===== config.mk =====
export PLATFORM = ihp-sg13g2
export DESIGN_NAME = hit_judge
export DESIGN_NICKNAME = d
export VERILOG_FILES = /design/src/rtl/hit_judge_pkg.sv /design/src/rtl/hit_judge_btn_sync_edge.sv /design/src/rtl/hit_judge.sv
export SDC_FILE = /design/constraint.sdc
export NUM_CORES = 1
export LEC_CHECK = 0
export BUFFER_PORTS_ARGS = -buffer_cell sg13g2_buf_2
export CAP_MARGIN = 10
export CORE_ASPECT_RATIO = 1.75
export CORE_UTILIZATION = 45
export DETAILED_ROUTE_END_ITERATION = 10
export PLACE_DENSITY = 0.7
export SYNTH_ARGS = -nofsm -noshare
export SYNTH_HDL_FRONTEND = slang
export SYNTH_SLANG_ARGS = --single-unit

===== constraint.sdc =====
create_clock -name clk -period 6.15 [get_ports clk]
set_input_delay 0.615 -clock clk [delete_from_list [all_inputs] [get_ports clk]]
set_output_delay 0.615 -clock clk [all_outputs]
set_load 0.005 [all_outputs]

===== src/rtl/hit_judge_pkg.sv =====
`default_nettype none
// ============================================================================
// Module  : hit_judge_pkg
// Brief   : Grade encoding, note-slot states and default timing windows for
//           the rhythm-game hit judge.
// Revision: 1.0 - initial release
// ============================================================================
package hit_judge_pkg;

  // Grade encoding must match what the downstream score accumulator decodes.
  typedef enum logic [1:0] {
    GRADE_BAD    = 2'b00,
    GRADE_NORMAL = 2'b01,
    GRADE_NICE   = 2'b10,
    GRADE_GREAT  = 2'b11
  } grade_t;

  typedef enum logic [0:0] {
    SLOT_EMPTY = 1'b0,
    SLOT_ARMED = 1'b1
  } slot_t;

  localparam int c_def_time_w     = 16;
  localparam int c_def_great_win  = 20;
  localparam int c_def_nice_win   = 50;
  localparam int c_def_normal_win = 100;
  localparam int c_def_bad_win    = 150;

endpackage : hit_judge_pkg
`default_nettype wire


===== src/rtl/hit_judge_btn_sync_edge.sv =====
`default_nettype none
// ============================================================================
// Module  : btn_sync_edge
// Brief   : Two-flop synchroniser for an asynchronous button level followed by
//           a single-cycle rising-edge pulse.
// Revision: 1.0 - initial release
// ============================================================================
module btn_sync_edge (
  input  logic clk,
  input  logic rst,
  input  logic async_in,
  output logic rise_pulse
);

  logic r_meta;
  logic r_sync;
  logic r_prev;

  always_ff @(posedge clk) begin
    if (rst) begin
      r_meta <= 1'b0;
      r_sync <= 1'b0;
      r_prev <= 1'b0;
    end else begin
      r_meta <= async_in;
      r_sync <= r_meta;
      r_prev <= r_sync;
    end
  end

  // A held button yields exactly one pulse, on the cycle it first appears synced.
  assign rise_pulse = r_sync & ~r_prev;

endmodule : btn_sync_edge
`default_nettype wire


===== src/rtl/hit_judge.sv =====
`default_nettype none
// ============================================================================
// Module  : hit_judge
// Brief   : Run-gated millisecond timer, single pending note slot, and timing
//           judgment of button presses and missed notes into a graded pulse.
// Revision: 1.0 - initial release
// ============================================================================
module hit_judge
  import hit_judge_pkg::*;
#(
  parameter int TIME_W     = c_def_time_w,
  parameter int GREAT_WIN  = c_def_great_win,
  parameter int NICE_WIN   = c_def_nice_win,
  parameter int NORMAL_WIN = c_def_normal_win,
  parameter int BAD_WIN    = c_def_bad_win
) (
  input  logic              clk,
  input  logic              rst,
  input  logic              tick_ms,
  input  logic              run,
  input  logic              btn_raw,
  input  logic              note_valid,
  input  logic [TIME_W-1:0] note_time,
  output logic              note_ready,
  output logic [TIME_W-1:0] now_ms,
  output logic              triggered_point,
  output logic [1:0]        triggered_state
);

  // Two extra bits keep the difference of two unsigned times exact.
  localparam int c_d_w = TIME_W + 2;

  localparam logic [c_d_w-1:0] c_great  = c_d_w'(GREAT_WIN);
  localparam logic [c_d_w-1:0] c_nice   = c_d_w'(NICE_WIN);
  localparam logic [c_d_w-1:0] c_normal = c_d_w'(NORMAL_WIN);
  localparam logic [c_d_w-1:0] c_bad    = c_d_w'(BAD_WIN);

  logic [TIME_W-1:0] r_now;
  logic [TIME_W-1:0] r_target;
  slot_t             r_slot;
  slot_t             w_slot_nxt;
  logic              r_point;
  grade_t            r_state;

  logic              w_press;
  logic              w_sat;
  logic [c_d_w-1:0]  w_d;
  logic              w_neg;
  logic [c_d_w-1:0]  w_mag;
  logic              w_in_window;
  logic              w_early_bad;
  logic              w_late;
  logic              w_fire;
  grade_t            w_grade;

  btn_sync_edge u_btn (
    .clk        (clk),
    .rst        (rst),
    .async_in   (btn_raw),
    .rise_pulse (w_press)
  );

  assign w_sat = &r_now;

  always_ff @(posedge clk) begin
    if (rst) begin
      r_now <= '0;
    end else if (run && tick_ms && !w_sat) begin
      r_now <= r_now + TIME_W'(1);
    end
  end

  assign w_d   = {2'b00, r_now} - {2'b00, r_target};
  assign w_neg = w_d[c_d_w-1];
  assign w_mag = w_neg ? -w_d : w_d;

  assign w_in_window = (w_mag <= c_normal);
  assign w_early_bad = w_neg && (w_mag > c_normal) && (w_mag <= c_bad);
  assign w_late      = !w_neg && (w_mag > c_normal);

  always_comb begin
    w_slot_nxt = r_slot;
    w_fire     = 1'b0;
    w_grade    = GRADE_BAD;
    case (r_slot)
      SLOT_EMPTY: begin
        if (note_valid) begin
          w_slot_nxt = SLOT_ARMED;
        end
      end
      SLOT_ARMED: begin
        if (run) begin
          // A press on the same cycle as a miss is judged as a press.
          if (w_press && w_in_window) begin
            w_fire = 1'b1;
            if (w_mag <= c_great) begin
              w_grade = GRADE_GREAT;
            end else if (w_mag <= c_nice) begin
              w_grade = GRADE_NICE;
            end else begin
              w_grade = GRADE_NORMAL;
            end
          end else if (w_press && (w_early_bad || w_late)) begin
            w_fire = 1'b1;
          end else if (w_late || w_sat) begin
            // A saturated timer can never pass a late target, so it forces the miss.
            w_fire = 1'b1;
          end
          if (w_fire) begin
            w_slot_nxt = SLOT_EMPTY;
          end
        end
      end
      default: begin
        w_slot_nxt = SLOT_EMPTY;
      end
    endcase
  end

  always_ff @(posedge clk) begin
    if (rst) begin
      r_slot   <= SLOT_EMPTY;
      r_target <= '0;
      r_point  <= 1'b0;
      r_state  <= GRADE_BAD;
    end else begin
      r_slot  <= w_slot_nxt;
      r_point <= w_fire;
      if (r_slot == SLOT_EMPTY && note_valid) begin
        r_target <= note_time;
      end
      if (w_fire) begin
        r_state <= w_grade;
      end
    end
  end

  assign note_ready      = (r_slot == SLOT_EMPTY);
  assign now_ms          = r_now;
  assign triggered_point = r_point;
  assign triggered_state = r_state;

endmodule : hit_judge
`default_nettype wire


===== ihp-sg13g2_excerpts/config.mk =====
# Excerpt of ihp-sg13g2/config.mk
# A value set with ?= is a default, which the design's own settings replace.
export DONT_USE_CELLS += \
sg13g2_lgcp_1 \
sg13g2_sighold \
sg13g2_slgcp_1 \
sg13g2_dfrbp_2
export MIN_ROUTING_LAYER    ?= Metal2
export MAX_ROUTING_LAYER    ?= Metal5

===== ihp-sg13g2_excerpts/tech.lef =====
# Excerpt of ihp-sg13g2/lef/sg13g2_tech.lef
LAYER Metal1
  TYPE ROUTING ;
  DIRECTION HORIZONTAL ;
  PITCH 0.42 ;
  WIDTH 0.16 ;
END Metal1
LAYER Metal2
  TYPE ROUTING ;
  DIRECTION VERTICAL ;
  PITCH 0.48 ;
  WIDTH 0.20 ;
END Metal2
LAYER Metal3
  TYPE ROUTING ;
  DIRECTION HORIZONTAL ;
  PITCH 0.42 ;
  WIDTH 0.20 ;
END Metal3
LAYER Metal4
  TYPE ROUTING ;
  DIRECTION VERTICAL ;
  PITCH 0.48 ;
  WIDTH 0.20 ;
END Metal4
LAYER Metal5
  TYPE ROUTING ;
  DIRECTION HORIZONTAL ;
  PITCH 0.42 ;
  WIDTH 0.20 ;
END Metal5
# Excerpt of ihp-sg13g2/lef/sg13g2_stdcell.lef
SITE CoreSite
  CLASS CORE ;
  SIZE 0.48 BY 3.78 ;
END CoreSite

===== ihp-sg13g2_excerpts/setRC.tcl =====
# Excerpt of ihp-sg13g2/setRC.tcl
# kohm/um and pF/um, for estimates until the routed wires are extracted.
set_layer_rc -layer Metal2 -resistance 2.53519E-03 -capacitance 1.69121E-04
set_layer_rc -layer Metal3 -resistance 1.54329E-03 -capacitance 1.82832E-04
set_layer_rc -layer Metal4 -resistance 6.31424E-04 -capacitance 1.66454E-04
set_layer_rc -layer Metal5 -resistance 6.84051E-04 -capacitance 8.57431E-05
set_wire_rc -signal -resistance 2.07259E-03 -capacitance 1.73072E-04
set_wire_rc -clock -resistance 2.48603E-03 -capacitance 1.44812E-04

===== ihp-sg13g2_excerpts/cells.lib =====
/* Parts of the Liberty data used for synthesis and timing (excerpt, values as in the source).
   Cells: for some kinds of gate, the type with the most instances after synthesis of the first run.
   Some cells of the worst setup path after layout of the first run are included. Delay tables are
   given for some arcs of that path, cut to the rows and columns near its slews and loads. The other
   tables are samples, cut to their first index points. Other cells, attributes and tables are
   omitted. */
/* ihp-sg13g2/lib/sg13g2_stdcell_typ_1p20V_25C.lib */
library (sg13g2_stdcell_typ_1p20V_25C) {
  delay_model : table_lookup;
  capacitive_load_unit (1,pf);
  leakage_power_unit : "1pW";
  time_unit : "1ns";
  voltage_unit : "1V";
  input_threshold_pct_fall : 50;
  input_threshold_pct_rise : 50;
  nom_temperature : 25;
  nom_voltage : 1.2;
  output_threshold_pct_fall : 50;
  output_threshold_pct_rise : 50;
  slew_lower_threshold_pct_fall : 20;
  slew_lower_threshold_pct_rise : 20;
  slew_upper_threshold_pct_fall : 80;
  slew_upper_threshold_pct_rise : 80;
  operating_conditions (sg13g2_stdcell_typ_1p20V_25C) {
    process : 1;
    temperature : 25;
    voltage : 1.2;
  }
  power_lut_template (POWER_7x7ds1) {
    variable_1 : input_transition_time;
    variable_2 : total_output_net_capacitance;
  }
  lu_table_template (TIMING_DELAY_7x7ds1) {
    variable_1 : input_net_transition;
    variable_2 : total_output_net_capacitance;
  }
  power_lut_template (passive_POWER_7x1ds1) {
    variable_1 : input_transition_time;
  }
  cell (sg13g2_a21oi_1) {
    area : 9.072;
    cell_leakage_power : 114.477;
    pin (Y) {
      direction : "output";
      function : "!((A1*A2)+B1)";
      timing () {
        related_pin : "A1";
        timing_sense : negative_unate;
        timing_type : combinational;
        cell_fall (TIMING_DELAY_7x7ds1) {
          index_1 ("0.3294, 0.6408, 1.263");
          index_2 ("0.001, 0.0234");
          values ( \
            "0.112125, 0.271752", \
            "0.147382, 0.359059", \
            "0.194549, 0.483526" \
          );
        }
      }
      internal_power () {
        related_pin : "B1";
        rise_power (POWER_7x7ds1) {
          index_1 ("0.0186, 0.0966");
          index_2 ("0.001, 0.0234, 0.039");
          values ( \
            "0.00220478, 0.00264468, 0.0026041", \
            "0.00214634, 0.00240001, 0.00244723" \
          );
        }
      }
    }
    pin (A1) {
      direction : "input";
      capacitance : 0.00301392;
    }
    pin (A2) {
      direction : "input";
      capacitance : 0.00304949;
    }
    pin (B1) {
      direction : "input";
      capacitance : 0.00287829;
    }
  }
  cell (sg13g2_and3_1) {
    area : 12.7008;
    pin (X) {
      direction : "output";
      function : "(A*B*C)";
      timing () {
        related_pin : "A";
        timing_sense : positive_unate;
        timing_type : combinational;
        cell_rise (TIMING_DELAY_7x7ds1) {
          index_1 ("0.0186, 0.0966, 0.174, 0.3294");
          index_2 ("0.001, 0.0234, 0.039");
          values ( \
            "0.0899004, 0.165508, 0.209471", \
            "0.1217, 0.197818, 0.242069", \
            "0.144849, 0.222502, 0.266775", \
            "0.178454, 0.258423, 0.302779" \
          );
        }
      }
    }
    pin (A) {
      direction : "input";
      capacitance : 0.00253572;
    }
    pin (B) {
      direction : "input";
      capacitance : 0.00251441;
    }
    pin (C) {
      direction : "input";
      capacitance : 0.00252248;
    }
  }
  cell (sg13g2_buf_1) {
    area : 7.2576;
    pin (X) {
      direction : "output";
      function : "A";
      timing () {
        related_pin : "A";
        timing_sense : positive_unate;
        timing_type : combinational;
        cell_fall (TIMING_DELAY_7x7ds1) {
          index_1 ("0.0186, 0.0966");
          index_2 ("0.001, 0.0234, 0.039");
          values ( \
            "0.0526983, 0.107891, 0.142774", \
            "0.0854813, 0.142136, 0.177085" \
          );
        }
      }
    }
    pin (A) {
      direction : "input";
      capacitance : 0.00226339;
    }
  }
  cell (sg13g2_dfrbpq_1) {
    area : 48.9888;
    cell_leakage_power : 510.516;
    pin (Q) {
      direction : "output";
      function : "IQ";
      timing () {
        related_pin : "CLK";
        timing_sense : non_unate;
        timing_type : rising_edge;
        cell_fall (TIMING_DELAY_7x7ds1) {
          index_1 ("0.0186, 0.0966");
          index_2 ("0.0234, 0.039");
          values ( \
            "0.209118, 0.243731", \
            "0.246853, 0.281603" \
          );
        }
      }
    }
    pin (CLK) {
      direction : "input";
      capacitance : 0.00276968;
      internal_power () {
        rise_power (passive_POWER_7x1ds1) {
          index_1 ("0.0186, 0.0966, 0.174");
          values ( \
            "0.0110468, 0.0106605, 0.0106869" \
          );
        }
      }
    }
    pin (D) {
      direction : "input";
      capacitance : 0.00141962;
    }
    pin (RESET_B) {
      direction : "input";
      capacitance : 0.00508666;
    }
    ff (IQ,IQN) {
      clear : "RESET_B'";
      clocked_on : "CLK";
      next_state : "D";
    }
  }
  cell (sg13g2_nand2_1) {
    area : 7.2576;
    cell_leakage_power : 81.2456;
    pin (Y) {
      direction : "output";
      function : "!(A*B)";
    }
    pin (A) {
      direction : "input";
      capacitance : 0.00288593;
    }
    pin (B) {
      direction : "input";
      capacitance : 0.00297812;
    }
  }
  cell (sg13g2_nand2b_2) {
    area : 14.5152;
    pin (Y) {
      direction : "output";
      function : "!(!A_N*B)";
      timing () {
        related_pin : "A_N";
        timing_sense : positive_unate;
        timing_type : combinational;
        cell_fall (TIMING_DELAY_7x7ds1) {
          index_1 ("0.0186, 0.0966");
          index_2 ("0.001, 0.0468");
          values ( \
            "0.0842136, 0.188233", \
            "0.122387, 0.226631" \
          );
        }
      }
    }
    pin (A_N) {
      direction : "input";
      capacitance : 0.00219968;
    }
    pin (B) {
      direction : "input";
      capacitance : 0.00561566;
    }
  }
  cell (sg13g2_nor2_1) {
    area : 7.2576;
    cell_leakage_power : 82.9235;
    pin (Y) {
      direction : "output";
      function : "!(A+B)";
    }
    pin (A) {
      direction : "input";
      capacitance : 0.00304068;
    }
    pin (B) {
      direction : "input";
      capacitance : 0.00291906;
    }
  }
  cell (sg13g2_nor2_2) {
    area : 10.8864;
    pin (Y) {
      direction : "output";
      function : "!(A+B)";
      timing () {
        related_pin : "B";
        timing_sense : negative_unate;
        timing_type : combinational;
        cell_rise (TIMING_DELAY_7x7ds1) {
          index_1 ("0.0966, 0.174, 0.3294, 0.6408");
          index_2 ("0.001, 0.0234, 0.039");
          values ( \
            "0.0515849, 0.133242, 0.179925", \
            "0.062146, 0.161613, 0.212425", \
            "0.0767924, 0.204997, 0.266687", \
            "0.0960221, 0.26652, 0.346924" \
          );
        }
      }
    }
    pin (A) {
      direction : "input";
      capacitance : 0.00580332;
    }
    pin (B) {
      direction : "input";
      capacitance : 0.00560432;
    }
  }
  cell (sg13g2_o21ai_1) {
    area : 9.072;
    cell_leakage_power : 126.64;
    pin (Y) {
      direction : "output";
      function : "!((A1+A2)*B1)";
      timing () {
        related_pin : "A2";
        timing_sense : negative_unate;
        timing_type : combinational;
        cell_rise (TIMING_DELAY_7x7ds1) {
          index_1 ("0.0186, 0.0966");
          index_2 ("0.001, 0.0234");
          values ( \
            "0.0584838, 0.216364", \
            "0.0878974, 0.251992" \
          );
        }
      }
    }
    pin (A1) {
      direction : "input";
      capacitance : 0.00337155;
    }
    pin (A2) {
      direction : "input";
      capacitance : 0.0033406;
    }
    pin (B1) {
      direction : "input";
      capacitance : 0.00320963;
    }
  }
}

== Word-level counts from Yosys, hierarchy flattened ==
Index checks and enable logic that the tools add are counted.

* Bits in registers: 39
* Input bits: 22
* Word-level logic and storage cells: 49
* Output and inout bits: 20

* $lt $le $gt $ge: 5
* Reductions and logical operators: 13
* Add/subtract/negate cells: 3
* Bitwise gates (word level): 3
* Muxes and demuxes: 17

{| class="wikitable"
|+ Operators by type and width
! kind !! count
|-
| $gt 18x7->1 const B || 1
|-
| $le 18x5->1 const B || 1
|-
| $le 18x6->1 const B || 1
|-
| $le 18x7->1 const B || 1
|-
| $le 18x8->1 const B || 1
|-
| $mux 18 || 1
|-
| $neg 18->18 || 1
|-
| $sub 16x16->17 || 1
|-
| $add 16x1->16 const B || 1
|-
| $reduce_and 16->1 || 1
|-
| $mux 1 || 10
|-
| $mux 2 || 5
|-
| $logic_and 1x1->1 || 8
|-
| $logic_not 1->1 || 2
|-
| $logic_or 1x1->1 || 2
|-
| $not 1->1 || 2
|-
| $pmux 1 s2 || 1
|-
| $and 1x1->1 || 1
|}

== Logic depth before layout (Yosys ltp) ==
Gate-level depths: netlist of the first run.

* Depth after elaboration: 15
* Gate-level depth with buffers: 15
* Gate-level depth less buffers: 12

== Hierarchy ==
Synthesis of the first run repeated with hierarchy kept, for this count alone.

* Cell total of the unflattened synthesis: 499
* Area, all modules: 6520.6 sq um

{| class="wikitable"
|+ By module, submodules not included
! module !! seq. area each (sq um) !! area each (sq um) !! cells an instance !! times used
|-
| hit_judge || 1763.6 || 6322.8 || 491 || 1
|-
| btn_sync_edge || 147.0 || 197.8 || 8 || 1
|}

== Worst setup path after synthesis of the first run ==
OpenSTA, ideal clock, no wires.

* Path kind: register -> register
* From: reg r_target[0]
* To: reg r_state[1] (netlist: triggered_state[1])
* Path buffers: 1
* Slack: 3.950 ns
* Data required time: 6.028 ns
* Library setup time: 0.122 ns
* Arrival time: 2.078 ns
* Period minus slack after synthesis: 2.200 ns
* Cell stages (with the launch flop): 14
* Cell sequence: dfrbpq_1 > buf_8 > nor2b_2 > a221oi_1 > or3_2 > a22oi_1 > xnor2_1 > nor4_2 > nand2_2 > mux2_1 > o21ai_1 > nand4_1 > a22oi_1 > mux2_1

* Longest elaborated chain between the ends: 14
* Elaborated cells on any way between the ends: 28
* Classes of those cells: 2 x add/sub; 5 x order compare; 13 x mux; 8 x reduce/logical

{| class="wikitable"
|+ RTL lines
! element !! RTL line !! RTL
|-
| start: declaration || hit_judge.sv:39 || <nowiki>logic [TIME_W-1:0] r_target;</nowiki>
|-
| start signal: assignment || hit_judge.sv:130 || <nowiki>r_target <= note_time;</nowiki>
|-
| $sub 16x16->17 (*) || hit_judge.sv:73 || <nowiki>assign w_d = {2'b00, r_now} - {2'b00, r_target};</nowiki>
|-
| $neg 18->18 || hit_judge.sv:75 || <nowiki>assign w_mag = w_neg ? -w_d : w_d;</nowiki>
|-
| $mux 18 || hit_judge.sv:75 ||
|-
| $gt 18x7->1 || hit_judge.sv:78, hit_judge.sv:79 ||
|-
| $logic_and 1x1->1 (2 in a row) || hit_judge.sv:78 || <nowiki>assign w_early_bad = w_neg && (w_mag > c_normal) && (w_mag <= c_bad);</nowiki>
|-
| $logic_or 1x1->1 || hit_judge.sv:103 || <nowiki>end else if (w_press && (w_early_bad || w_late)) begin</nowiki>
|-
| $logic_and 1x1->1 || hit_judge.sv:103 ||
|-
| $mux 1 || hit_judge.sv:103 ||
|-
| $mux 1 || hit_judge.sv:94 || <nowiki>if (w_press && w_in_window) begin</nowiki>
|-
| $mux 1 || hit_judge.sv:92 || <nowiki>if (run) begin</nowiki>
|-
| $mux 1 || hit_judge.sv:85 || <nowiki>case (r_slot)</nowiki>
|-
| $mux 1 || hit_judge.sv:92 ||
|-
| $mux 1 || hit_judge.sv:85 ||
|-
| end signal: assignment || hit_judge.sv:133 || <nowiki>r_state <= w_grade;</nowiki>
|-
| end: declaration || hit_judge.sv:43 || <nowiki>grade_t r_state;</nowiki>
|}

Mark *: on every way between the ends. The rest lies on a longest branch, timed or not. The select of a mux whose other input is x is not followed.
A chain may end at the register's enable or synchronous reset.

== Worst setup path in the final report of the first run ==
* From: reg r_now[0] (netlist: now_ms[0])
* To: reg r_state[0] (netlist: triggered_state[0])

* Longest elaborated chain between the ends: 14
* Elaborated cells on any way between the ends: 29
* Classes of those cells: 2 x add/sub; 5 x order compare; 13 x mux; 9 x reduce/logical

{| class="wikitable"
|+ RTL lines
! element !! RTL line !! RTL
|-
| start: declaration || hit_judge.sv:38 || <nowiki>logic [TIME_W-1:0] r_now;</nowiki>
|-
| start signal: assignment || hit_judge.sv:69 || <nowiki>r_now <= r_now + TIME_W'(1);</nowiki>
|-
| $sub 16x16->17 || hit_judge.sv:73 ||
|-
| $neg 18->18 || hit_judge.sv:75 ||
|-
| $mux 18 || hit_judge.sv:75 ||
|-
| $gt 18x7->1 || hit_judge.sv:78, hit_judge.sv:79 ||
|-
| $logic_and 1x1->1 (2 in a row) || hit_judge.sv:78 ||
|-
| $logic_or 1x1->1 || hit_judge.sv:103 ||
|-
| $logic_and 1x1->1 || hit_judge.sv:103 ||
|-
| $mux 1 || hit_judge.sv:103 ||
|-
| $mux 1 || hit_judge.sv:94 ||
|-
| $mux 1 || hit_judge.sv:92 ||
|-
| $mux 1 || hit_judge.sv:85 ||
|-
| $mux 1 || hit_judge.sv:92 ||
|-
| $mux 1 || hit_judge.sv:85 ||
|}

Parallel ways exist; a longest one is shown, timed or not. The select of a mux whose other input is x is not followed.

== Use of the excerpt's cells after synthesis of the first run ==
{| class="wikitable"
|+ Instances and area
! cell type !! count !! total area (sq um)
|-
| nand2_1 || 63 || 457.2
|-
| a21oi_1 || 55 || 499.0
|-
| nor2_1 || 47 || 341.1
|-
| dfrbpq_1 || 39 || 1910.6
|-
| o21ai_1 || 33 || 299.4
|-
| buf_1 || 22 || 159.7
|-
| and3_1 || 4 || 50.8
|-
| nand2b_2 || 2 || 29.0
|-
| nor2_2 || 2 || 21.8
|-
| other types (30) || 257 || 3015.2
|-
| all cells || 524 || 6783.7
|}

== Worst setup path after layout of the first run, arc by arc ==
With extracted wires. A load is pins plus wire; the timer also models wire resistance, so a delay can differ from the table's value at that load.

* Path kind: register -> register
* Clock arrival at the launching flip-flop: 0.1751 ns

{| class="wikitable"
|+ Arcs
! cell type !! pins !! transitions !! input wire delay (ns) !! slew at the input (ns) !! output load (pF) !! cell delay (ns)
|-
| dfrbpq_1 || CLK to Q || rise to fall || 0.0000 || 0.0269 || 0.0237 || 0.2137
|-
| buf_1 || A to X || fall to fall || 0.0001 || 0.0785 || 0.0229 || 0.1327
|-
| nand2b_2 || A_N to Y || fall to fall || 0.0002 || 0.0784 || 0.0167 || 0.1490
|-
| a221oi_1 || B2 to Y || fall to rise || 0.0002 || 0.0784 || 0.0151 || 0.2560
|-
| nor2b_1 || A to Y || rise to fall || 0.0002 || 0.2474 || 0.0046 || 0.0801
|-
| a221oi_1 || A2 to Y || fall to rise || 0.0000 || 0.0583 || 0.0294 || 0.3870
|-
| a21oi_1 || A1 to Y || rise to fall || 0.0006 || 0.4180 || 0.0214 || 0.2809
|-
| nor2_2 || B to Y || fall to rise || 0.0002 || 0.2190 || 0.0285 || 0.1916
|-
| and3_1 || A to X || rise to rise || 0.0005 || 0.1608 || 0.0044 || 0.1528
|-
| nand3_1 || C to Y || rise to fall || 0.0000 || 0.0403 || 0.0046 || 0.0862
|-
| o21ai_1 || A2 to Y || fall to rise || 0.0000 || 0.0692 || 0.0117 || 0.1552
|-
| nand4_1 || C to Y || rise to fall || 0.0001 || 0.1492 || 0.0047 || 0.1483
|-
| a22oi_1 || B2 to Y || fall to rise || 0.0001 || 0.1056 || 0.0198 || 0.1975
|-
| mux2_1 || S to X || rise to fall || 0.0002 || 0.1973 || 0.0028 || 0.2030
|}

* Arrival time: 2.8116 ns
* Data required time: 6.2070 ns
* Slack: 3.3954 ns

==> impl_metrics.env, run 1 <==
export IMPL_status="completed"
export IMPL_fillCellCount=911
export IMPL_grt_antenna_before_repair=0
export IMPL_grt_start_max_net_pins=9
export IMPL_crit_path_max_incr_delay_ns=0.39
export IMPL_dieArea_sq_um=25200
export IMPL_start_kind="flop"
export IMPL_wl_mm=14.6
export IMPL_drc=0
export IMPL_cp_common_cell="a221oi_1"
export IMPL_r2r_slack_ns=3.40
export IMPL_grt_pass1_wl_mm=23.5
export IMPL_post_cts_setup_buffers=0
export IMPL_drv_cap=0
export IMPL_criticalPathCategory="reg2reg"
export IMPL_portBuffers=41
export IMPL_num_rows=42
export IMPL_grt_use_total_pct=8.39
export IMPL_core_area_sq_um=14600
export IMPL_path_max_fanout=6
export IMPL_grt_pass1_vias=3615
export IMPL_setup_viol=0
export IMPL_cts_root_buf="buf_8"
export IMPL_synthCells=524
export IMPL_syn_area_per_cell_sq_um=12.9
export IMPL_worstReg2RegStart="now_ms[0]$_SDFFE_PP0P_"
export IMPL_vias_per_cell=6.51
export IMPL_cts_buffer_depth=2
export IMPL_p_leak_nw=475
export IMPL_overflow=0
export IMPL_critical_path_reg2reg_endpoint="triggered_state[0]$_SDFFE_PP0P_"
export IMPL_wire_per_inst_um=24.3
export IMPL_peakVddDrop_mv=0.945
export IMPL_required_ns=6.21
export IMPL_tap_cells=0
export IMPL_max_freq_ghz=0.363
export IMPL_hp_start="u_btn.r_meta$_SDFF_PP0_"
export IMPL_syn2layout_area_growth_pct=8.85
export IMPL_crit_chain="buf_1, nand2b_2, a221oi_1, nor2b_1, a221oi_1, a21oi_1, nor2_2, and3_1, nand3_1, o21ai_1, nand4_1, a22oi_1, mux2_1"
export IMPL_fin_nets=625
export IMPL_boundaryPins=42
export IMPL_ys_dominant_reg_cell="dfrbpq_1"
export IMPL_fin_crit_ns=2.75
export IMPL_drive_gt1_share_pct=11.1
export IMPL_critPathArrivalTime_ns=2.81
export IMPL_powerDensity_nw_per_um2=95.9
export IMPL_cts_tree="done"
export IMPL_skew_ns=0.00343
export IMPL_h_tree_depth=3
export IMPL_slowest_stage="a221oi_1"
export IMPL_synth_area_sq_um=6780
export IMPL_r2r_cells=13
export IMPL_hold_viol=0
export IMPL_slew_headroom_pct=83.3
export IMPL_worstHoldPathType="reg2reg"
export IMPL_yosys_warnings=1
export IMPL_fanout_violations=0
export IMPL_post_cts_resized=0
export IMPL_multiInputGateArea_sq_um=4390
export IMPL_die_h_um=197
export IMPL_clock_latency_ns=0.18
export IMPL_place_hpwl_mm=12.1
export IMPL_cts_hold_buf=0
export IMPL_start_util_pct=46.4
export IMPL_end_kind="flop"
export IMPL_gp_congestion=0.497
export IMPL_hold_depth=1
export IMPL_setup_tns_ns=0
export IMPL_drtIter0Drc=263
export IMPL_yosysSeqAreaShare_pct=28.2
export IMPL_vias=3921
export IMPL_die_x_um=128
export IMPL_setup_slack_ns=3.40
export IMPL_antenna_left=0
export IMPL_dr_pass1_iters=5
export IMPL_ys_types=39
export IMPL_maxSlewViolCount=0
export IMPL_worst_slew_pin_slew_ns=0.418
export IMPL_post_place_ws_ns=3.46
export IMPL_clk_pin_slew_worst_paths_ns=0.03
export IMPL_diodes=0
export IMPL_seqCellArea_sq_um=1910
export IMPL_cts_buffers=9
export IMPL_ys_ff_latch=39
export IMPL_cts_sinks=39
export IMPL_worstHoldEndpoint="u_btn.r_sync$_SDFF_PP0_"
export IMPL_min_period_over_period_pct=44.8
export IMPL_rsz0062_at_grt="false"
final cells by class:
| type | instances | area share (%) |
|---|---|---|
| multi-input combinational | 442 | 59.5 |
| tie | 39 | 3.83 |
| clock buffer | 9 | 2.87 |
| sequential | 39 | 25.9 |
| timing repair buffer | 63 | 7.20 |
| inverter | 9 | 0.688 |
| clock inverter | 1 | 0.0737 |
per-layer routing:
| metal | vias up | track usage (%) | wire length, um |
|---|---|---|---|
| Metal5 | - | 0 | 18 |
| Metal4 | 3 | 0.328 | 1270 |
| Metal2 | 1758 | 25.3 | 8600 |
| Metal1 | 1963 | - | - |
| Metal3 | 197 | 9.59 | 4770 |
cell families (layout without fill, tap and decap cells):
family,count (synthesis),count (layout),share of synthesized area [%]
AND/OR/NAND/NOR,274,274,36.1
AO/OA/AOI/OAI,118,118,17.4
buffers and inverters,42,82,7.01
XOR/XNOR,41,41,8.77
flip-flops,39,39,28.2
multiplexers,9,9,2.41
other,1,39,0.107
worst max-delay path, delay by kind of cell (launching register included):
kind                   cells  cell delay [ns]
muxes                      1             0.20
DFF                        1             0.21
buffers and inverters      1             0.13
AOI/OAI and AO/OA          5             1.29
and+or+nand+nor            6             0.81
synthesized netlist by cell type, types with 2 or more instances:
cell type	number	area [sq um]
nor2b_2	4	50.8
a21oi_1	55	499
buf_1	22	160
o21ai_1	33	299
nor2_1	47	341
nor2_2	2	21.8
nor3_1	16	145
a221oi_1	9	131
and4_1	7	102
a21oi_2	2	29.0
inv_1	8	43.5
a21o_1	10	127
a22oi_1	9	97.6
dfrbpq_1	39	1910
nor4_1	4	43.5
xor2_1	18	261
nand4_1	14	152
nand2_2	3	32.7
nand2b_2	2	29.0
nand3b_1	2	25.4
buf_8	6	142
nor2b_1	32	290
nand2_1	63	457
and3_1	4	50.8
and2_1	7	63.5
buf_2	2	18.1
mux2_1	9	163
buf_16	2	90.7
xnor2_1	23	334
nand3_1	33	299
or3_1	3	38.1
or2_1	4	36.3
nand2b_1	24	218
where the power goes:
part | total (mW) | internal, mW | switching (mW)
sequential | 0.360 | 0.353 | 0.00649
clock | 0.177 | 0.108 | 0.0690
combinational | 0.171 | 0.0686 | 0.103
total | 0.708 | 0.530 | 0.178
metrics by stage:
step	total power [mW]	instance area, sq um	util, %	cells	hold WS (ns)
after CTS	0.710	7380	50.5	602	0.263
final	0.708	7380	50.5	602	0.260
after floorplan	0.498	7060	-	562	0.246
after global placement	0.528	7170	49.0	592	0.251
after detailed placement	0.531	7170	49.0	592	0.255
after global routing	0.742	7380	50.5	602	0.269
how the worst max path moves through the flow:
stage	from	to	slack, ns	cells after the start
after floorplan	r_target[0]$_SDFFE_PP0P_	triggered_state[1]$_SDFFE_PP0P_	3.95	13
after global placement	now_ms[0]$_SDFFE_PP0P_	triggered_state[0]$_SDFFE_PP0P_	3.56	13
after detailed placement	now_ms[0]$_SDFFE_PP0P_	triggered_state[0]$_SDFFE_PP0P_	3.46	13
after CTS	now_ms[0]$_SDFFE_PP0P_	triggered_state[0]$_SDFFE_PP0P_	3.44	13
after global routing	now_ms[0]$_SDFFE_PP0P_	triggered_state[0]$_SDFFE_PP0P_	3.14	13
final	now_ms[0]$_SDFFE_PP0P_	triggered_state[0]$_SDFFE_PP0P_	3.40	13
placed cells by master (no fill, tap or decap), types with 10 or more instances in the layout:
cell type	synthesis	routed
nand2_1	63	63
a21oi_1	55	55
nor2_1	47	47
buf_2	2	41
dfrbpq_1	39	39
tiehi	1	39
nand3_1	33	33
o21ai_1	33	33
nor2b_1	32	32
nand2b_1	24	24
xnor2_1	23	23
buf_1	22	22
xor2_1	18	18
nor3_1	16	16
nand4_1	14	14
a21o_1	10	10
flip-flops by register name, summed over array words and instances, names as in the netlist:
name             cells
r_slot               1
triggered_point      1
u_btn.r_sync         1
u_btn.r_meta         1
r_target            16
u_btn.r_prev         1
triggered_state      2
now_ms              16
Note: power is estimated with default switching activity, not from simulation.
==> run 2: changes to the inputs <==
--- a/config.mk
+++ b/config.mk
@@ -10,7 +10,7 @@
 export CORE_ASPECT_RATIO = 1.75
 export CORE_UTILIZATION = 45
 export DETAILED_ROUTE_END_ITERATION = 10
-export PLACE_DENSITY = 0.7
+export PLACE_DENSITY = 0.73
 export SYNTH_ARGS = -nofsm -noshare
 export SYNTH_HDL_FRONTEND = slang
 export SYNTH_SLANG_ARGS = --single-unit
==> constraint.sdc (replaced) <==
create_clock -name clk -period 2.4 [get_ports clk]
set_input_delay 0.24 -clock clk [delete_from_list [all_inputs] [get_ports clk]]
set_output_delay 0.24 -clock clk [all_outputs]
set_load 0.005 [all_outputs]
==> impl_metrics.env, run 2 (synthesis gave the netlist of run 1 again) <==
export IMPL_worstHoldPathType="in2reg"
export IMPL_drive_gt1_share_pct=13.3
export IMPL_cts_root_buf="buf_8"
export IMPL_clock_latency_ns=0.18
export IMPL_p_int_mw=1.39
export IMPL_p_seq_share_pct=49.1
export IMPL_layout_common_cells="nand2_1, buf_1, a21oi_1, buf_2, nor2_1"
export IMPL_cts_sinks=39
export IMPL_rsz0062_at_grt="true"
export IMPL_grt_pass1_wl_mm=24.1
export IMPL_slowest_stage="a221oi_1"
export IMPL_p_leak_nw=450
export IMPL_grt_start_max_net_pins=9
export IMPL_fanout_violations=0
export IMPL_drv_cap=0
export IMPL_maxSlewViolCount=0
export IMPL_start_util_pct=46.4
export IMPL_drtIter0Drc=362
export IMPL_min_period_over_period_pct=100
export IMPL_place_hpwl_mm=12.7
export IMPL_boundaryPins=42
export IMPL_diodes=0
export IMPL_path_max_fanout=5
export IMPL_max_freq_ghz=0.417
export IMPL_fillCellCount=913
export IMPL_multiInputGateArea_sq_um=4440
export IMPL_path_buf_inv=0
export IMPL_tap_cells=0
export IMPL_setup_tns_ns=0
export IMPL_combPwrFrac_pct=26.6
export IMPL_cts_tree="done"
export IMPL_grt_pass1_vias=3752
export IMPL_dr_pass1_iters=5
export IMPL_h_tree_depth=3
export IMPL_syn2layout_area_growth_pct=14.7
export IMPL_whs_ns=0.217
export IMPL_grt_use_total_pct=8.66
export IMPL_wl_mm=15.7
export IMPL_vias=4170
export IMPL_cts_buffer_depth=2
export IMPL_end_kind="flop"
export IMPL_die_h_um=197
export IMPL_crit_path_max_incr_delay_ns=0.26
export IMPL_criticalPathCategory="reg2reg"
export IMPL_status="completed"
export IMPL_fin_crit_ns=2.40
export IMPL_num_rows=42
export IMPL_p_switching_uw=487
export IMPL_clk_pin_slew_worst_paths_ns=0.03
export IMPL_core_area_sq_um=14600
export IMPL_fin_nets=671
export IMPL_final_common_cell="nand2_1"
export IMPL_antenna_left=0
export IMPL_grt_antenna_before_repair=0
export IMPL_required_ns=2.46
export IMPL_dieArea_sq_um=25200
export IMPL_path_delay_family="compound AO/OA/AOI/OAI gates"
export IMPL_gp_congestion=0.496
export IMPL_dp_cells=621
export IMPL_peakVddDrop_mv=3.01
export IMPL_vias_per_cell=6.44
export IMPL_cts_buffers=9
export IMPL_critPathArrivalTime_ns=2.46
export IMPL_swShare_pct=25.9
export IMPL_start_kind="flop"
export IMPL_crit_chain="nand2b_2, a221oi_1, nor3_1, a221oi_1, xor2_1, nor4_2, nand2_2, mux2_1, o21ai_1, nand4_1, a22oi_1, mux2_1"
export IMPL_hold_viol=0
export IMPL_cts_hold_buf=0
export IMPL_die_x_um=128
export IMPL_overflow=0
export IMPL_wire_per_inst_um=24.3
export IMPL_worst_slew_pin_slew_ns=0.264
export IMPL_seqCellArea_sq_um=1920
export IMPL_utilization_pct=53.2
export IMPL_setup_viol=0
export IMPL_skew_ns=0.00467
export IMPL_powerDensity_nw_per_um2=241
export IMPL_slew_headroom_pct=89.5
export IMPL_portBuffers=41
export IMPL_layoutNonFillerInstCount=648
export IMPL_drc=0
export IMPL_clkPwrFrac_pct=24.2
## run 2: changes by cell type in the layout (fill, tap and decap cells not counted), sizes merged
cell / change
buf: +46
## run 2: routing by layer
| layer | routed length (um) | GRT usage, % |
|---|---|---|
| Metal5 | 31 | 0 |
| Metal2 | 9050 | 26.1 |
| Metal4 | 1820 | 1.09 |
| Metal3 | 4850 | 9.30 |
## run 2: timing repair
action,in CTS,in global routing
setup buffers,2,15
pin swaps,2,17
resized for setup,1,12
setup endpoints to repair,2,4
## run 2: area by class of cell
cell class / instances / area share (%)
clock buffers: 9 / 2.73
flip-flops and latches: 39 / 24.6
multi-input cells: 442 / 57.0
tie cells: 39 / 3.64
clock inverters: 1 / 0.0699
inverters: 9 / 0.653
repair buffers: 109 / 11.3
## run 2: path summary, 6_finish.rpt
| path | cells past startpoint | slack (ns) | end | startpoint |
|---|---|---|---|---|
| worst max-delay path | 12 | 0.001 | triggered_state[1]$_SDFFE_PP0P_ | r_target[1]$_SDFFE_PP0P_ |
| worst min register to register | 1 | 0.26 | u_btn.r_sync$_SDFF_PP0_ | u_btn.r_meta$_SDFF_PP0_ |
| worst max register to register | 12 | 0.001 | triggered_state[1]$_SDFFE_PP0P_ | r_target[1]$_SDFFE_PP0P_ |
| worst min-delay path | 2 | 0.22 | u_btn.r_meta$_SDFF_PP0_ | btn_raw |
## run 2: power groups by stage
stage	Clock (mW)	Sequential [mW]	Combinational, mW
after floorplan	0	0.920	0.356
after global placement	0	0.928	0.448
after detailed placement	0	0.929	0.457
after CTS	0.467	0.921	0.465
after global routing	0.491	0.924	0.548
final	0.455	0.922	0.500
## run 2: stage by stage
step           worst slack, ns  cell area (sq um)  power [mW]
6_report               0.00111               7780        1.88
3_3_place_gp            0.0856               7380        1.38
5_1_grt                 -0.151               7780        1.96
4_1_cts                0.00170               7620        1.85
2_1_floorplan            0.200               7060        1.28
3_5_place_dp          -0.00177               7380        1.39
==> run 3: changes to the inputs <==
--- a/config.mk
+++ b/config.mk
@@ -8,9 +8,9 @@
 export BUFFER_PORTS_ARGS = -buffer_cell sg13g2_buf_2
 export CAP_MARGIN = 10
 export CORE_ASPECT_RATIO = 1.75
-export CORE_UTILIZATION = 45
+export CORE_UTILIZATION = 55
 export DETAILED_ROUTE_END_ITERATION = 10
-export PLACE_DENSITY = 0.73
+export PLACE_DENSITY = 0.85
 export SYNTH_ARGS = -nofsm -noshare
 export SYNTH_HDL_FRONTEND = slang
 export SYNTH_SLANG_ARGS = --single-unit
==> impl_metrics.env, run 3 (synthesis gave the netlist of run 1 again) <==
export IMPL_start_util_pct=56.5
export IMPL_place_hpwl_mm=12.1
export IMPL_placed_cell_area_sq_um=7360
export IMPL_violations="setup timing"
export IMPL_grt_pass1_vias=3727
export IMPL_post_place_ws_ns=-0.133
export IMPL_antenna_left=0
export IMPL_slowest_stage="nor4_2"
export IMPL_tap_cells=0
export IMPL_postLayoutCellArea_sq_um=7830
export IMPL_die_x_um=119
export IMPL_worst_slew_pin_slew_ns=0.285
export IMPL_rsz0062_at_grt="true"
export IMPL_layout_common_cells="nand2_1, buf_1, a21oi_1, buf_2, nor2_1"
export IMPL_clk_pin_slew_worst_paths_ns=0.03
export IMPL_fillCellCount=666
export IMPL_portBuffers=41
export IMPL_h_tree_depth=3
export IMPL_hold_viol=0
export IMPL_path_buf_inv=4
export IMPL_clock_latency_ns=0.17
export IMPL_powerDensity_nw_per_um2=238
export IMPL_drv_cap=0
export IMPL_fanout_violations=0
export IMPL_vias=4117
export IMPL_path_delay_family="simple AND/OR/NAND/NOR gates"
export IMPL_cts_tree="done"
export IMPL_crit_chain="nor2b_2, a221oi_1, buf_2, or3_2, a22oi_1, xnor2_1, nor4_2, and3_1, a21oi_2, xnor2_1, buf_1, and4_1, a22oi_1, buf_4, buf_8, nor2b_1"
export IMPL_vias_per_cell=6.35
export IMPL_peakVddDrop_mv=3.11
export IMPL_fin_crit_ns=2.41
export IMPL_syn2layout_area_growth_pct=15.5
export IMPL_path_depth=16
export IMPL_path_max_fanout=7
export IMPL_worstReg2RegStart="r_target[0]$_SDFFE_PP0P_"
export IMPL_skew_ns=0.00357
export IMPL_min_period_over_period_pct=100
export IMPL_crit_start="r_target[0]$_SDFFE_PP0P_"
export IMPL_criticalPathCategory="reg2reg"
export IMPL_routedLengthmetal2_mm=8.22
export IMPL_grt_use_total_pct=9.58
export IMPL_dr_pass1_iters=5
export IMPL_cts_sinks=39
export IMPL_start_kind="flop"
export IMPL_critPathArrivalTime_ns=2.47
export IMPL_cts_root_buf="buf_8"
export IMPL_seqCellArea_sq_um=1920
export IMPL_max_freq_ghz=0.415
export IMPL_p_leak_nw=293
export IMPL_required_ns=2.46
export IMPL_boundaryPins=42
export IMPL_setup_viol=3
export IMPL_wl_mm=14.9
export IMPL_final_common_cell="nand2_1"
export IMPL_overflow=0
export IMPL_hp_start="btn_raw"
export IMPL_cts_buffer_depth=2
export IMPL_multiInputGateArea_sq_um=4450
export IMPL_wl_metal4_mm=2.04
export IMPL_drc=0
export IMPL_critical_path_reg2reg_endpoint="r_slot$_SDFF_PP0_"
export IMPL_grt_pass1_wl_mm=23.1
export IMPL_dieArea_sq_um=21600
export IMPL_worstHoldPathType="in2reg"
export IMPL_grt_start_max_net_pins=9
export IMPL_status="finished, violations left"
export IMPL_slew_headroom_pct=88.6
export IMPL_drive_gt1_share_pct=14.5
export IMPL_diodes=0
export IMPL_r2r_slack_ns=-0.01
export IMPL_crit_path_max_incr_delay_ns=0.25
export IMPL_drtIter0Drc=371
export IMPL_maxSlewViolCount=0
export IMPL_fin_nets=671
export IMPL_wl_metal3_mm=4.66
export IMPL_die_h_um=182
export IMPL_r2r_cells=16
export IMPL_core_area_sq_um=12000
export IMPL_num_rows=38
export IMPL_end_kind="flop"
export IMPL_crit_path_end="r_slot$_SDFF_PP0_"
export IMPL_wire_per_inst_um=23.1
export IMPL_cts_buffers=9
export IMPL_gp_congestion=0.580
export IMPL_setup_slack_ns=-0.0114
export IMPL_grt_antenna_before_repair=0
==> run 3: cell count changes in the layout (fill, tap and decap cells not counted), moves of 2 or more <==
cell | before | now
dfrbpq_2 | 3 | 6
buf_4 | 0 | 2
buf_2 | 48 | 46
nand2b_2 | 3 | 5
nor2b_1 | 30 | 28
nand2b_1 | 23 | 21
dfrbpq_1 | 36 | 33
nor2b_2 | 6 | 8
==> run 3: routing by layer <==
layer | share of wire [%] | track usage, %
Metal2 | 55 | 28.5
Metal3 | 31 | 10.4
Metal4 | 14 | 1.65
Metal5 | 0.13 | 0
==> run 3: through the flow <==
stage          setup TNS (ns)  hold slack [ns]  cells  util (%)  total power [mW]
5_1_grt                -0.609            0.205    648      65.3              1.95
3_3_place_gp           -0.104            0.249    619      61.4              1.37
6_report              -0.0219            0.219    648      65.3              1.86
2_1_floorplan               0            0.246    562         -              1.28
4_1_cts                     0            0.205    631      63.4              1.83
3_5_place_dp           -0.433            0.255    619      61.4              1.38
==> run 3: worst min path at each step <==
stage                                   end  cells past startpoint  slack (ns)
finish              u_btn.r_meta$_SDFF_PP0_                      2        0.22
global route        u_btn.r_meta$_SDFF_PP0_                      2        0.21
CTS                 u_btn.r_meta$_SDFF_PP0_                      2        0.21
detailed placement  u_btn.r_sync$_SDFF_PP0_                      1        0.25
global placement    u_btn.r_sync$_SDFF_PP0_                      1        0.25
floorplan           u_btn.r_sync$_SDFF_PP0_                      1        0.25
==> run 3: layout make-up <==
cell class | count | area share (%)
tie cells | 39 | 3.61
inverters | 9 | 0.649
flip-flops and latches | 39 | 24.5
clock inverters | 1 | 0.0695
multi-input cells | 442 | 56.9
repair buffers | 109 | 11.6
clock buffers | 9 | 2.71
==> run 3: where the power goes <==
part	total, mW	internal, mW	switching (mW)
clock network	0.445	0.276	0.169
registers	0.923	0.906	0.0163
logic	0.494	0.209	0.284
total	1.86	1.39	0.469
==> run 3: timing repair <==
item,in CTS,in global routing
setup buffers,2,17
resized for setup,1,24
hold buffers,0,0
setup endpoints to repair,4,4
pin swaps,3,22
gates cloned,0,0
